$ cat src/rtl/oam_dma.sv
// Sprite OAM DMA: a CPU write to the trigger address halts the CPU and copies one
// 256-byte page to the PPU OAM data port as 256 read/write cycle pairs.
module oam_dma #(
  parameter logic [15:0] TRIGGER_ADDR  = 16'h4014,
  parameter logic [15:0] OAM_DATA_ADDR = 16'h2004
) (
  input  logic        clock,
  input  logic        reset_n,
  input  logic [15:0] cpu_addr,
  input  logic [7:0]  cpu_data,
  input  logic        cpu_write,
  input  logic [7:0]  bus_data_in,
  output logic        rdy,
  output logic        dma_active,
  output logic [15:0] bus_addr,
  output logic [7:0]  bus_data_out,
  output logic        bus_write
);

  typedef enum logic [2:0] {StIdle, StHalt, StAlign, StRead, StWrite} state_e;

  state_e      state_q, state_d;
  logic        parity_q;
  logic [7:0]  page_q, page_d;
  logic [7:0]  idx_q, idx_d;
  logic        rdy_q, rdy_d;
  logic        dma_active_q, dma_active_d;
  logic        bus_write_q, bus_write_d;
  logic [15:0] bus_addr_q, bus_addr_d;

  always_comb begin
    state_d = state_q;
    page_d  = page_q;
    idx_d   = idx_q;
    case (state_q)
      StIdle: begin
        if (cpu_write && (cpu_addr == TRIGGER_ADDR)) begin
          page_d  = cpu_data;
          idx_d   = 8'h00;
          state_d = StHalt;
        end
      end
      // A HALT on a get cycle lets READ start immediately; otherwise burn one cycle.
      StHalt:  state_d = parity_q ? StAlign : StRead;
      StAlign: state_d = StRead;
      StRead:  state_d = StWrite;
      StWrite: begin
        idx_d   = idx_q + 8'd1;
        state_d = (idx_q == 8'hFF) ? StIdle : StRead;
      end
      default: state_d = StIdle;
    endcase
  end

  // Outputs are decoded from the next state so they are driven straight from flops.
  always_comb begin
    rdy_d        = (state_d == StIdle);
    dma_active_d = (state_d != StIdle);
    bus_write_d  = (state_d == StWrite);
    bus_addr_d   = 16'h0000;
    if (state_d == StRead) begin
      bus_addr_d = {page_d, idx_d};
    end else if (state_d == StWrite) begin
      bus_addr_d = OAM_DATA_ADDR;
    end
  end

  always_ff @(posedge clock or negedge reset_n) begin
    if (!reset_n) begin
      state_q      <= StIdle;
      parity_q     <= 1'b0;
      page_q       <= 8'h00;
      idx_q        <= 8'h00;
      rdy_q        <= 1'b1;
      dma_active_q <= 1'b0;
      bus_write_q  <= 1'b0;
      bus_addr_q   <= 16'h0000;
    end else begin
      state_q      <= state_d;
      parity_q     <= ~parity_q;
      page_q       <= page_d;
      idx_q        <= idx_d;
      rdy_q        <= rdy_d;
      dma_active_q <= dma_active_d;
      bus_write_q  <= bus_write_d;
      bus_addr_q   <= bus_addr_d;
    end
  end

  assign rdy          = rdy_q;
  assign dma_active   = dma_active_q;
  assign bus_write    = bus_write_q;
  assign bus_addr     = bus_addr_q;
  // Read data arrives the cycle after READ, so it is forwarded unregistered in WRITE.
  assign bus_data_out = (state_q == StWrite) ? bus_data_in : 8'h00;

endmodule
$ cat config.mk
export PLATFORM = ihp-sg13g2
export DESIGN_NAME = oam_dma
export DESIGN_NICKNAME = d
export VERILOG_FILES = /design/src/rtl/oam_dma.sv
export SDC_FILE = /design/constraint.sdc
export NUM_CORES = 1
export LEC_CHECK = 0
export BUFFER_PORTS_ARGS = -buffer_cell sg13g2_buf_2
export CAP_MARGIN = 10
export CORE_MARGIN = 35
export CORE_UTILIZATION = 35
export DETAILED_ROUTE_END_ITERATION = 12
export GPL_TIMING_DRIVEN = 0
export PLACE_DENSITY = 0.61
export SYNTH_ARGS = -nofsm -noshare
export SYNTH_HDL_FRONTEND = slang
export SYNTH_SLANG_ARGS = --single-unit
$ cat constraint.sdc
create_clock -name clock -period 1.65 [get_ports clock]
set_input_delay 0.4125 -clock clock [delete_from_list [all_inputs] [get_ports clock]]
set_output_delay 0.4125 -clock clock [all_outputs]
set_load 0.05 [all_outputs]
==> results.rst, run 1 <==
.. list-table::
   :header-rows: 1

   * - Metric
     - Value
   * - Worst-path clk slew
     - 40 ps
   * - Max-fanout violation count
     - 0
   * - Overall power of the completed layout
     - about 2.8 mW
   * - DRC marker count from the first detailed-route iteration
     - 72
   * - Combined flip-flop and latch cell area
     - 1870 µm²
   * - Gate Count Post-Synth
     - 130
   * - Fin util
     - 0.477
   * - Netlist area before placement
     - ~2900 µm²
   * - Number of buffers inserted by hold repair at cts
     - 0
   * - Routed Metal3 length
     - approximately 3200 µm
   * - Nature of the critical path startpoint
     - register
   * - Arrival time worst endpoint
     - between 1000 and 1500 ps
   * - Logic depth of the worst setup path including buffers
     - 7
   * - Placed wire-length estimate after detailed placement
     - 5810 µm
   * - Total of flip-flops plus latches after synthesis
     - 38
   * - Worst stage delay on the critical path
     - approximately 210 ps
   * - N_taps
     - 0
   * - Clock tree skew after final layout
     - 4.37 ps
   * - TritonRoute pass-1 iters
     - 4
   * - Growth of design area from synthesis to finish
     - 29.6%
   * - Fin crit share
     - 0.944
   * - First-pass GRT wire length
     - between 9000 and 10000 µm
   * - Class of the tightest hold or removal check
     - register to register
   * - Die extent in x
     - 161 µm
   * - Core Rows
     - 23
   * - Die height
     - 161 µm
   * - Placer's final routability congestion estimate
     - between 0.5 and 0.6
   * - Slew Limit Headroom
     - 0.911
   * - Hold path startpoint
     - parity_q
   * - R2R cell count
     - 10
   * - Clk root buf
     - sg13g2_buf_4
   * - Instance count along the most critical hold path
     - 1
   * - Global-route total usage across every layer
     - 0.0366
   * - Final routed wire length divided by cell count
     - 32.3 µm
   * - Number of nets in the layout
     - 249
   * - GRT Residual Overflow
     - 0
   * - Wire length on Metal4
     - 100 µm
   * - Reg2reg start
     - state_q[0]
   * - Total of fill cells in the finished design
     - 477
   * - Crit path cell chain
     - nor2_2 > buf_8 > and2_1 > buf_2 > buf_4 > and2_1 > buf_8
   * - Capturing element type of the critical path
     - output pin
   * - Terminus of the critical flop-to-flop path
     - bus_addr[1]
   * - Die Area
     - ~26000 µm²
   * - Clk network pwr share
     - 0.143
   * - Multi-input gate area in the final layout
     - 913 µm²
   * - Leakage
     - 280 nW
   * - Status
     - complete, no violations
   * - Timing-limited maximum frequency
     - 642 MHz
   * - Net switching fraction of the power
     - 0.272
   * - Mean area per synthesized cell
     - approximately 22 µm²
   * - Starting utilization of the core area
     - 0.368
   * - Gate power share
     - 0.276
   * - Number of vias per cell
     - 5.62
   * - Fraction of final layout cells with drive strength greater than 1
     - 0.430
   * - Io pins
     - 62
   * - Top library cells by usage in the layout, fill and taps aside
     - sg13g2_buf_2 (57), sg13g2_dfrbpq_1 (36), sg13g2_and2_1 (23)
   * - Number of buffers inserted by port buffering
     - 61
   * - Required time reported for the critical path endpoint
     - 1240 ps
   * - Total detailed-routing wirelength
     - roughly 7000 µm
   * - Worst reg2reg setup slack
     - 160 ps
   * - Worst-path maximum fanout
     - 8
   * - Antenna Violating Nets Remaining
     - 0
   * - NetSw
     - around 0.77 mW
   * - CP Buf/Inv Count
     - 4
   * - Setup Crit Path Kind
     - register to output pin
   * - Number of failing setup endpoints in the final timing report
     - 0
   * - Vias after detailed routing
     - 1203
   * - Via count of the first global-routing pass
     - 1259
   * - Sequential power share
     - 0.581
   * - Sequential share of the synthesized area
     - 0.641
   * - Total setup buffers inserted after CTS
     - 0
   * - Initial antenna violation count
     - 0
   * - Number of levels the H-tree was split into
     - 3
   * - Number of distinct library cells after synthesis
     - 28
   * - Count of clock tree sinks
     - 38
   * - Final Critical Period
     - 1560 ps
   * - Cts bufs inserted
     - 9
   * - Largest buffer count on any clock path
     - 2
   * - Clock Latency Late Sink
     - 220 ps
   * - CTS tree
     - done
   * - RSZ-0062 raised after global routing
     - no
   * - DRC violation count after routing
     - 0
   * - PwrDens
     - 757 nW/µm²
   * - Crit-path leading delay family
     - buffers and inverters
   * - Cell Count, Final, Fillers Out
     - roughly 210
   * - Final count of hold timing violations
     - 0
   * - Core Area
     - 7890 µm²
   * - Internal power summed over all cells
     - 2.08 mW
   * - Slew at the pin with the worst max-slew slack
     - between 200 and 250 ps
   * - Largest net degree at the start of global routing
     - 9
   * - Worst vdd ir
     - 6440 µV
   * - Count of antenna diodes in the layout
     - 0
   * - Post-synthesis net count
     - 165
   * - Total placed cells including tap cells
     - 203
   * - Metal2 layer wirelength in the final routing
     - 3620 µm
   * - Number of warnings printed during yosys synthesis
     - 1
   * - Most frequent standard cell in the layout excluding fill and tap cells
     - sg13g2_buf_2
   * - Max stage delay cell, worst path
     - sg13g2_dfrbpq_2
   * - Hold Path End
     - parity_q
   * - Max Transition Viols Final
     - 0
   * - Max-capacitance violation count
     - 0
==> synth_stat cells, drive strengths merged <==
library cell / n / area (µm²)
or3: 1 / 12.7
or2: 3 / 29.0
xor2: 5 / 72.6
nand2: 5 / 36.3
o21ai: 3 / 27.2
nand2b: 1 / 9.07
or4: 2 / 29.0
dfrbpq: 38 / 1860
nor2: 11 / 83.5
nand3: 4 / 36.3
inv: 4 / 21.8
a21o: 2 / 25.4
xnor2: 2 / 29.0
and3: 1 / 12.7
and4: 1 / 14.5
a21oi: 1 / 9.07
nor4: 2 / 32.7
buf: 6 / 107
and2: 23 / 209
nand4: 6 / 65.3
mux2: 9 / 180
==> how the worst max path moves through the flow <==
stage            startpoint              end  slack [ps]
2_1_floorplan  cpu_addr[10]     bus_addr[13]         280
3_3_place_gp   cpu_addr[10]     bus_addr[13]         170
3_5_place_dp   cpu_addr[10]      bus_addr[2]        -350
4_1_cts          state_q[0]  bus_data_out[3]           3
5_1_grt          state_q[0]  bus_data_out[5]           5
6_report         state_q[0]  bus_data_out[3]          90
==> kinds of logic (layout without fill, tap and decap cells) <==
| kind of cell | after synthesis | in the layout | share of synthesized area |
|---|---|---|---|
| AND/OR/NAND/NOR | 60 | 60 | 0.196 |
| flip-flops | 38 | 38 | 0.641 |
| buffers and inverters | 10 | 94 | 0.0444 |
| multiplexers | 9 | 9 | 0.0619 |
| XOR/XNOR | 7 | 7 | 0.0350 |
| AO/OA/AOI/OAI | 6 | 6 | 0.0213 |
==> per-layer routing <==
layer   vias to the layer above  track usage  share of wire
Metal1                      632            -              -
Metal2                      557       0.0864           0.52
Metal3                       14       0.0613           0.46
Metal4                        0      0.00136          0.014
Metal5                        -            0              0
==> sequential cells by signal, summed over array words and instances, names as in the netlist <==
signal      flops
rdy             1
dma_active      1
parity_q        1
page_q          8
bus_addr       16
bus_write       1
state_q         2
idx_q           8
==> final cells by class <==
type	instances	area share
multi-input combinational	82	0.243
timing repair buffer	73	0.190
sequential	38	0.496
clock inverter	2	0.00289
inverter	4	0.00579
clock buffer	9	0.0347
buffer	6	0.0284
==> worst register-to-register path, stage delays in order (launching register included) <==
cell and delay, ps:
sg13g2_dfrbpq_2 210, sg13g2_nor2_2 90, sg13g2_buf_8 100, sg13g2_nand4_1 130, sg13g2_nor4_2 150, sg13g2_buf_8 120
sg13g2_buf_2 160, sg13g2_buf_16 110, sg13g2_buf_2 120, sg13g2_o21ai_1 100, sg13g2_and2_1 90
==> power groups by stage <==
| stage | Sequential, mW | Combinational, mW | Clock [mW] |
|---|---|---|---|
| global route | 1.67 | 0.850 | 0.455 |
| floorplan | 1.82 | 0.338 | 0 |
| CTS | 1.65 | 0.781 | 0.422 |
| finish | 1.66 | 0.786 | 0.408 |
| detailed placement | 1.67 | 0.769 | 0 |
| global placement | 1.66 | 0.733 | 0 |
==> through the flow <==
step	setup slack (ps)	area, µm²	TNS, ps	hold WS, ps
after CTS	3.40	3700	0	248
after global placement	171	3460	0	235
final	92.5	3760	0	247
after detailed placement	-349	3540	-5480	236
after global routing	5.16	3760	0	263
after floorplan	281	2900	0	224
==> repair_timing <==
| item | in CTS | in global routing |
|---|---|---|
| hold endpoints to repair | 0 | 0 |
| gates resized for setup | 5 | 12 |
| cloned | 0 | 0 |
| endpoints found under the setup margin | 22 | 12 |
Note: power is estimated with default switching activity, not from simulation.
==> run 2, diff against run 1 <==
--- a/config.mk
+++ b/config.mk
@@ -12,6 +12,7 @@
 export DETAILED_ROUTE_END_ITERATION = 12
 export GPL_TIMING_DRIVEN = 0
 export PLACE_DENSITY = 0.61
+export REMOVE_ABC_BUFFERS = 1
 export SYNTH_ARGS = -nofsm -noshare
 export SYNTH_HDL_FRONTEND = slang
 export SYNTH_SLANG_ARGS = --single-unit
==> results.rst, run 2 (synthesis gave the netlist of run 1 again) <==
.. list-table::
   :header-rows: 1

   * - Metric
     - Value
   * - TritonRoute pass-1 iters
     - 4
   * - Clock Latency Late Sink
     - 220 ps
   * - Most frequent standard cell in the layout excluding fill and tap cells
     - sg13g2_buf_2
   * - Class of the tightest hold or removal check
     - register to register
   * - Fraction of final layout cells with drive strength greater than 1
     - 0.419
   * - DRC violation count after routing
     - 0
   * - Timing-limited maximum frequency
     - 650 MHz
   * - Number of nets in the layout
     - 245
   * - Number of vias per cell
     - about 5.4
   * - Starting utilization of the core area
     - 0.368
   * - Via count of the first global-routing pass
     - 1205
   * - Growth of design area from synthesis to finish
     - 25.6%
   * - GRT Residual Overflow
     - 0
   * - RSZ-0062 raised after global routing
     - no
   * - Core Rows
     - 23
   * - Status
     - complete, no violations
   * - Global-route total usage across every layer
     - 0.0351
   * - Arrival time worst endpoint
     - 1130 ps
   * - Die extent in x
     - 161 µm
   * - N_taps
     - 0
   * - Clock tree skew after final layout
     - 3.85 ps
   * - Max stage delay cell, worst path
     - sg13g2_dfrbpq_1
   * - Final Critical Period
     - 1540 ps
   * - Max Transition Viols Final
     - 0
   * - Max-fanout violation count
     - 0
   * - Total setup buffers inserted after CTS
     - 0
   * - Number of buffers inserted by hold repair at cts
     - 0
   * - Total detailed-routing wirelength
     - between 6000 and 7000 µm
   * - Io pins
     - 62
   * - Largest net degree at the start of global routing
     - 9
   * - Required time reported for the critical path endpoint
     - 1240 ps
   * - Nature of the critical path startpoint
     - register
   * - Most frequent cell on the critical path
     - sg13g2_buf_2
   * - Fin util
     - 0.462
   * - Largest buffer count on any clock path
     - 2
   * - Largest register FFs
     - 16
   * - Worst-path maximum fanout
     - 8
   * - Crit path cell chain
     - buf_4 > and2_2 > buf_2 > and2_1 > buf_2
   * - Capturing element type of the critical path
     - output pin
   * - DRC marker count from the first detailed-route iteration
     - 50
   * - Clk root buf
     - sg13g2_buf_4
   * - Number of levels the H-tree was split into
     - 3
   * - Total of fill cells in the finished design
     - 467
   * - Top library cells by usage in the layout, fill and taps aside
     - sg13g2_buf_2 (56), sg13g2_dfrbpq_1 (36), sg13g2_and2_1 (22)
   * - Worst stage delay on the critical path
     - 260 ps
   * - Slew Limit Headroom
     - 0.909
   * - Setup Crit Path Kind
     - register to output pin
   * - First-pass GRT wire length
     - 9450 µm
   * - Number of failing setup endpoints in the final timing report
     - 0
   * - Count of clock tree sinks
     - 38
   * - Initial antenna violation count
     - 0
   * - Final routed wire length divided by cell count
     - 31.7 µm
   * - CP Buf/Inv Count
     - 3
   * - Die Area
     - ~26000 µm²
   * - Number of buffers inserted by port buffering
     - 61
   * - Cts bufs inserted
     - 9
   * - Overall power of the completed layout
     - 2.80 mW
   * - Fin crit share
     - 0.933
   * - Leakage
     - 286 nW
   * - Die height
     - 161 µm
   * - Antenna Violating Nets Remaining
     - 0
   * - PwrDens
     - 768 nW/µm²
   * - Setup TNS
     - 0 ps
   * - Cell Count, Final, Fillers Out
     - 210
   * - Final count of hold timing violations
     - 0
   * - Core Area
     - around 8000 µm²
   * - Max-capacitance violation count
     - 0
   * - Count of antenna diodes in the layout
     - 0
   * - Placed wire-length estimate after detailed placement
     - 5470 µm
   * - Total placed cells including tap cells
     - 200
   * - Slew at the pin with the worst max-slew slack
     - 228 ps
   * - Crit-path leading delay family
     - buffers and inverters
   * - Vias after detailed routing
     - 1135
   * - Worst-path clk slew
     - 40 ps
   * - CTS tree
     - done
   * - Worst vdd ir
     - between 8000 and 9000 µV
   * - Placer's final routability congestion estimate
     - 0.554
==> run 2: layout make-up <==
class | instances | area, µm² | area share
Inverter | 4 | 21.8 | 0.00597
Timing Repair Buffer | 75 | 704 | 0.193
Sequential cell | 38 | 1870 | 0.511
Multi-Input combinational cell | 82 | 914 | 0.251
Clock inverter | 2 | 10.9 | 0.00299
Clock buffer | 9 | 131 | 0.0358
==> run 2: what timing repair did <==
| item | CTS | global route |
|---|---|---|
| gates resized for setup | 4 | 10 |
| setup endpoints to repair | 8 | 8 |
| endpoints found under the hold margin | 0 | 0 |
==> run 2: layer usage <==
| layer | global-route usage | vias up | wire [µm] |
|---|---|---|---|
| Metal5 | 0 | - | 0 |
| Metal4 | 0 | 0 | 100 |
| Metal1 | - | 627 | - |
| Metal3 | 0.0487 | 16 | 2640 |
| Metal2 | 0.0969 | 492 | 3920 |
==> run 2: through the flow <==
stage / hold WS [ps] / instance area (µm²) / setup WS [ps]
finish: 247 / 3650 / 111
global route: 270 / 3650 / 18.5
global placement: 233 / 3350 / -413
floorplan: 224 / 2800 / -84.0
detailed placement: 239 / 3460 / -78.3
CTS: 250 / 3600 / 23.2
==> run 2: power breakdown <==
part	switching, mW	internal, mW
registers	0.0928	1.57
logic	0.461	0.279
clock network	0.199	0.203
total	0.753	2.05
==> run 2: worst paths after layout <==
path                             from  slack, ps  cells after the start              end
max in group asynchronous     reset_n        740                      3      bus_addr[1]
setup / recovery            bus_write        110                      5  bus_data_out[2]
hold reg to reg              parity_q        250                      1         parity_q
hold / removal               parity_q        250                      1         parity_q
min in group asynchronous     reset_n        510                      2        page_q[7]
setup reg to reg           state_q[0]        210                      8     bus_addr[12]
==> run 3, diff against run 2 <==
--- a/config.mk
+++ b/config.mk
@@ -7,11 +7,13 @@
 export LEC_CHECK = 0
 export BUFFER_PORTS_ARGS = -buffer_cell sg13g2_buf_2
 export CAP_MARGIN = 10
+export CELL_PAD_IN_SITES_DETAIL_PLACEMENT = 0
+export CELL_PAD_IN_SITES_GLOBAL_PLACEMENT = 1
 export CORE_MARGIN = 35
 export CORE_UTILIZATION = 35
 export DETAILED_ROUTE_END_ITERATION = 12
 export GPL_TIMING_DRIVEN = 0
-export PLACE_DENSITY = 0.61
+export PLACE_DENSITY = 0.73
 export REMOVE_ABC_BUFFERS = 1
 export SYNTH_ARGS = -nofsm -noshare
 export SYNTH_HDL_FRONTEND = slang
==> results.rst, run 3 (synthesis gave the netlist of run 1 again) <==
.. list-table::
   :header-rows: 1

   * - Metric
     - Value
   * - Number of vias per cell
     - around 5.6
   * - Max stage delay cell, worst path
     - sg13g2_dfrbpq_1
   * - Largest buffer count on any clock path
     - 2
   * - Area of placed instances
     - 3450 µm²
   * - Die height
     - 161 µm
   * - GRT Residual Overflow
     - 0
   * - RSZ-0062 raised after global routing
     - no
   * - Crit path cell chain
     - nor2_2 > buf_4 > and2_2 > buf_2 > and2_1 > buf_2
   * - R2R cell count
     - 7
   * - Initial antenna violation count
     - 0
   * - Top library cells by usage in the layout, fill and taps aside
     - sg13g2_buf_2 (61), sg13g2_dfrbpq_1 (38), sg13g2_and2_1 (22)
   * - Number of buffers inserted by hold repair at cts
     - 0
   * - Setup TNS
     - 0 ps
   * - Sequential power share
     - 0.591
   * - Cts bufs inserted
     - 9
   * - Count of antenna diodes in the layout
     - 0
   * - Antenna Violating Nets Remaining
     - 0
   * - Clock Latency Late Sink
     - 220 ps
   * - Max-fanout violation count
     - 0
   * - CP Buf/Inv Count
     - 3
   * - Starting utilization of the core area
     - 0.368
   * - Max-capacitance violation count
     - 0
   * - Worst setup slack before clock tree synthesis
     - -173 ps
   * - First-pass GRT wire length
     - just under 10000 µm
   * - Timing-limited maximum frequency
     - approximately 640 MHz
   * - Final worst setup slack
     - 81.4 ps
   * - Die extent in x
     - 161 µm
   * - Net switching fraction of the power
     - 0.271
   * - Core Rows
     - 23
   * - Required time reported for the critical path endpoint
     - 1240 ps
   * - PwrDens
     - 773 nW/µm²
   * - Placer's final routability congestion estimate
     - roughly 0.54
   * - Most frequent standard cell in the layout excluding fill and tap cells
     - sg13g2_buf_2
   * - Status
     - complete, no violations
   * - Worst-path maximum fanout
     - 8
   * - Arrival time worst endpoint
     - 1160 ps
   * - Total of fill cells in the finished design
     - 460
   * - Most frequent cell on the critical path
     - sg13g2_buf_2
   * - Count of clock tree sinks
     - 38
   * - Internal power summed over all cells
     - 2.04 mW
   * - Vias after detailed routing
     - 1180
   * - Crit-path leading delay family
     - buffers and inverters
   * - Number of nets in the layout
     - 244
   * - N_taps
     - 0
   * - Total detailed-routing wirelength
     - just under 7000 µm
   * - DRC marker count from the first detailed-route iteration
     - 70
   * - DRC violation count after routing
     - 0
   * - Fraction of final layout cells with drive strength greater than 1
     - 0.416
   * - Largest net degree at the start of global routing
     - 9
   * - Io pins
     - 62
   * - Nature of the critical path startpoint
     - register
   * - Clk root buf
     - sg13g2_buf_4
   * - Terminus of the critical flop-to-flop path
     - bus_addr[13]
   * - Final standard cell area without fillers
     - ~3600 µm²
   * - TritonRoute pass-1 iters
     - 4
   * - Timing endpoint of the critical path
     - bus_data_out[0]
   * - Clk network pwr share
     - 0.142
   * - CTS tree
     - done
   * - Die Area
     - 25900 µm²
   * - Clock tree skew after final layout
     - 3.13 ps
   * - Largest register FFs
     - 16
   * - Logic depth of the worst setup path including buffers
     - 6
   * - NetSw
     - roughly 0.76 mW
   * - Class of the tightest hold or removal check
     - register to register
   * - Worst stage delay on the critical path
     - 220 ps
   * - Final routed wire length divided by cell count
     - 32.6 µm
   * - Worst vdd ir
     - 6040 µV
   * - Capturing element type of the critical path
     - output pin
   * - Final count of hold timing violations
     - 0
   * - Slew Limit Headroom
     - 0.877
   * - Slew at the pin with the worst max-slew slack
     - 308 ps
   * - Growth of design area from synthesis to finish
     - 24.6%
   * - Reg2reg start
     - state_q[0]
   * - Core Area
     - 7890 µm²
   * - Launching element of the worst setup path
     - state_q[0]
   * - Leakage
     - 289 nW
   * - Number of failing setup endpoints in the final timing report
     - 0
   * - Max Transition Viols Final
     - 0
   * - Global-route total usage across every layer
     - 0.0364
   * - Via count of the first global-routing pass
     - 1255
   * - Final Critical Period
     - 1570 ps
   * - Gate power share
     - 0.267
   * - Number of buffers inserted by port buffering
     - 61
   * - Setup Crit Path Kind
     - register to output pin
   * - Fin crit share
     - 0.951
   * - Number of levels the H-tree was split into
     - 3
   * - Worst-path clk slew
     - 40 ps
   * - Placed wire-length estimate after detailed placement
     - 5710 µm
   * - Worst reg2reg setup slack
     - roughly 150 ps
## run 3: changes by cell type in the layout (fill, tap and decap cells not counted)
cell,delta
sg13g2_buf_1,-2
sg13g2_dfrbpq_2,-2
sg13g2_buf_2,+5
sg13g2_buf_4,-4
sg13g2_dfrbpq_1,+2
## run 3: timing repair
| action | CTS | global route |
|---|---|---|
| endpoints found under the setup margin | 8 | 9 |
| hold endpoints to repair | 0 | 0 |
| setup buffers | 0 | 0 |
| gates resized for setup | 3 | 6 |
## run 3: layer usage
layer	track usage	wire, µm	up-vias
Metal2	0.0982	4010	548
Metal4	0	29	0
Metal1	-	-	622
Metal3	0.0523	2780	10
Metal5	0	0	-
## run 3: power by group through the flow
stage / Sequential [mW] / Combinational (mW) / Clock (mW)
after floorplan: 1.83 / 0.306 / 0
after global placement: 1.67 / 0.693 / 0
after detailed placement: 1.66 / 0.754 / 0
after CTS: 1.66 / 0.749 / 0.414
after global routing: 1.67 / 0.803 / 0.449
final: 1.65 / 0.746 / 0.396
## run 3: per-stage QoR
| stage | power, mW | std cells | hold WS, ps | utilization |
|---|---|---|---|---|
| after global routing | 2.92 | 209 | 254 | 0.458 |
| after detailed placement | 2.41 | 199 | 235 | 0.438 |
| after floorplan | 2.13 | 124 | 224 | - |
| after global placement | 2.36 | 185 | 234 | 0.425 |
| final | 2.79 | 209 | 247 | 0.458 |
| after CTS | 2.82 | 209 | 247 | 0.455 |
## run 3: cell type report
type,count,area [µm²],share of cell area
clock inverter,2,10.9,0.00301
sequential,38,1860,0.515
timing repair buffer,74,677,0.187
multi-input combinational,82,914,0.253
clock buffer,9,131,0.0361
inverter,4,21.8,0.00602
## run 3: how the worst min path moves through the flow
| stage | end | cells past startpoint | startpoint | slack (ps) |
|---|---|---|---|---|
| floorplan | parity_q | 1 | parity_q | 220 |
| global placement | parity_q | 1 | parity_q | 230 |
| detailed placement | parity_q | 1 | parity_q | 230 |
| CTS | parity_q | 1 | parity_q | 250 |
| global route | parity_q | 1 | parity_q | 250 |
| finish | parity_q | 1 | parity_q | 250 |
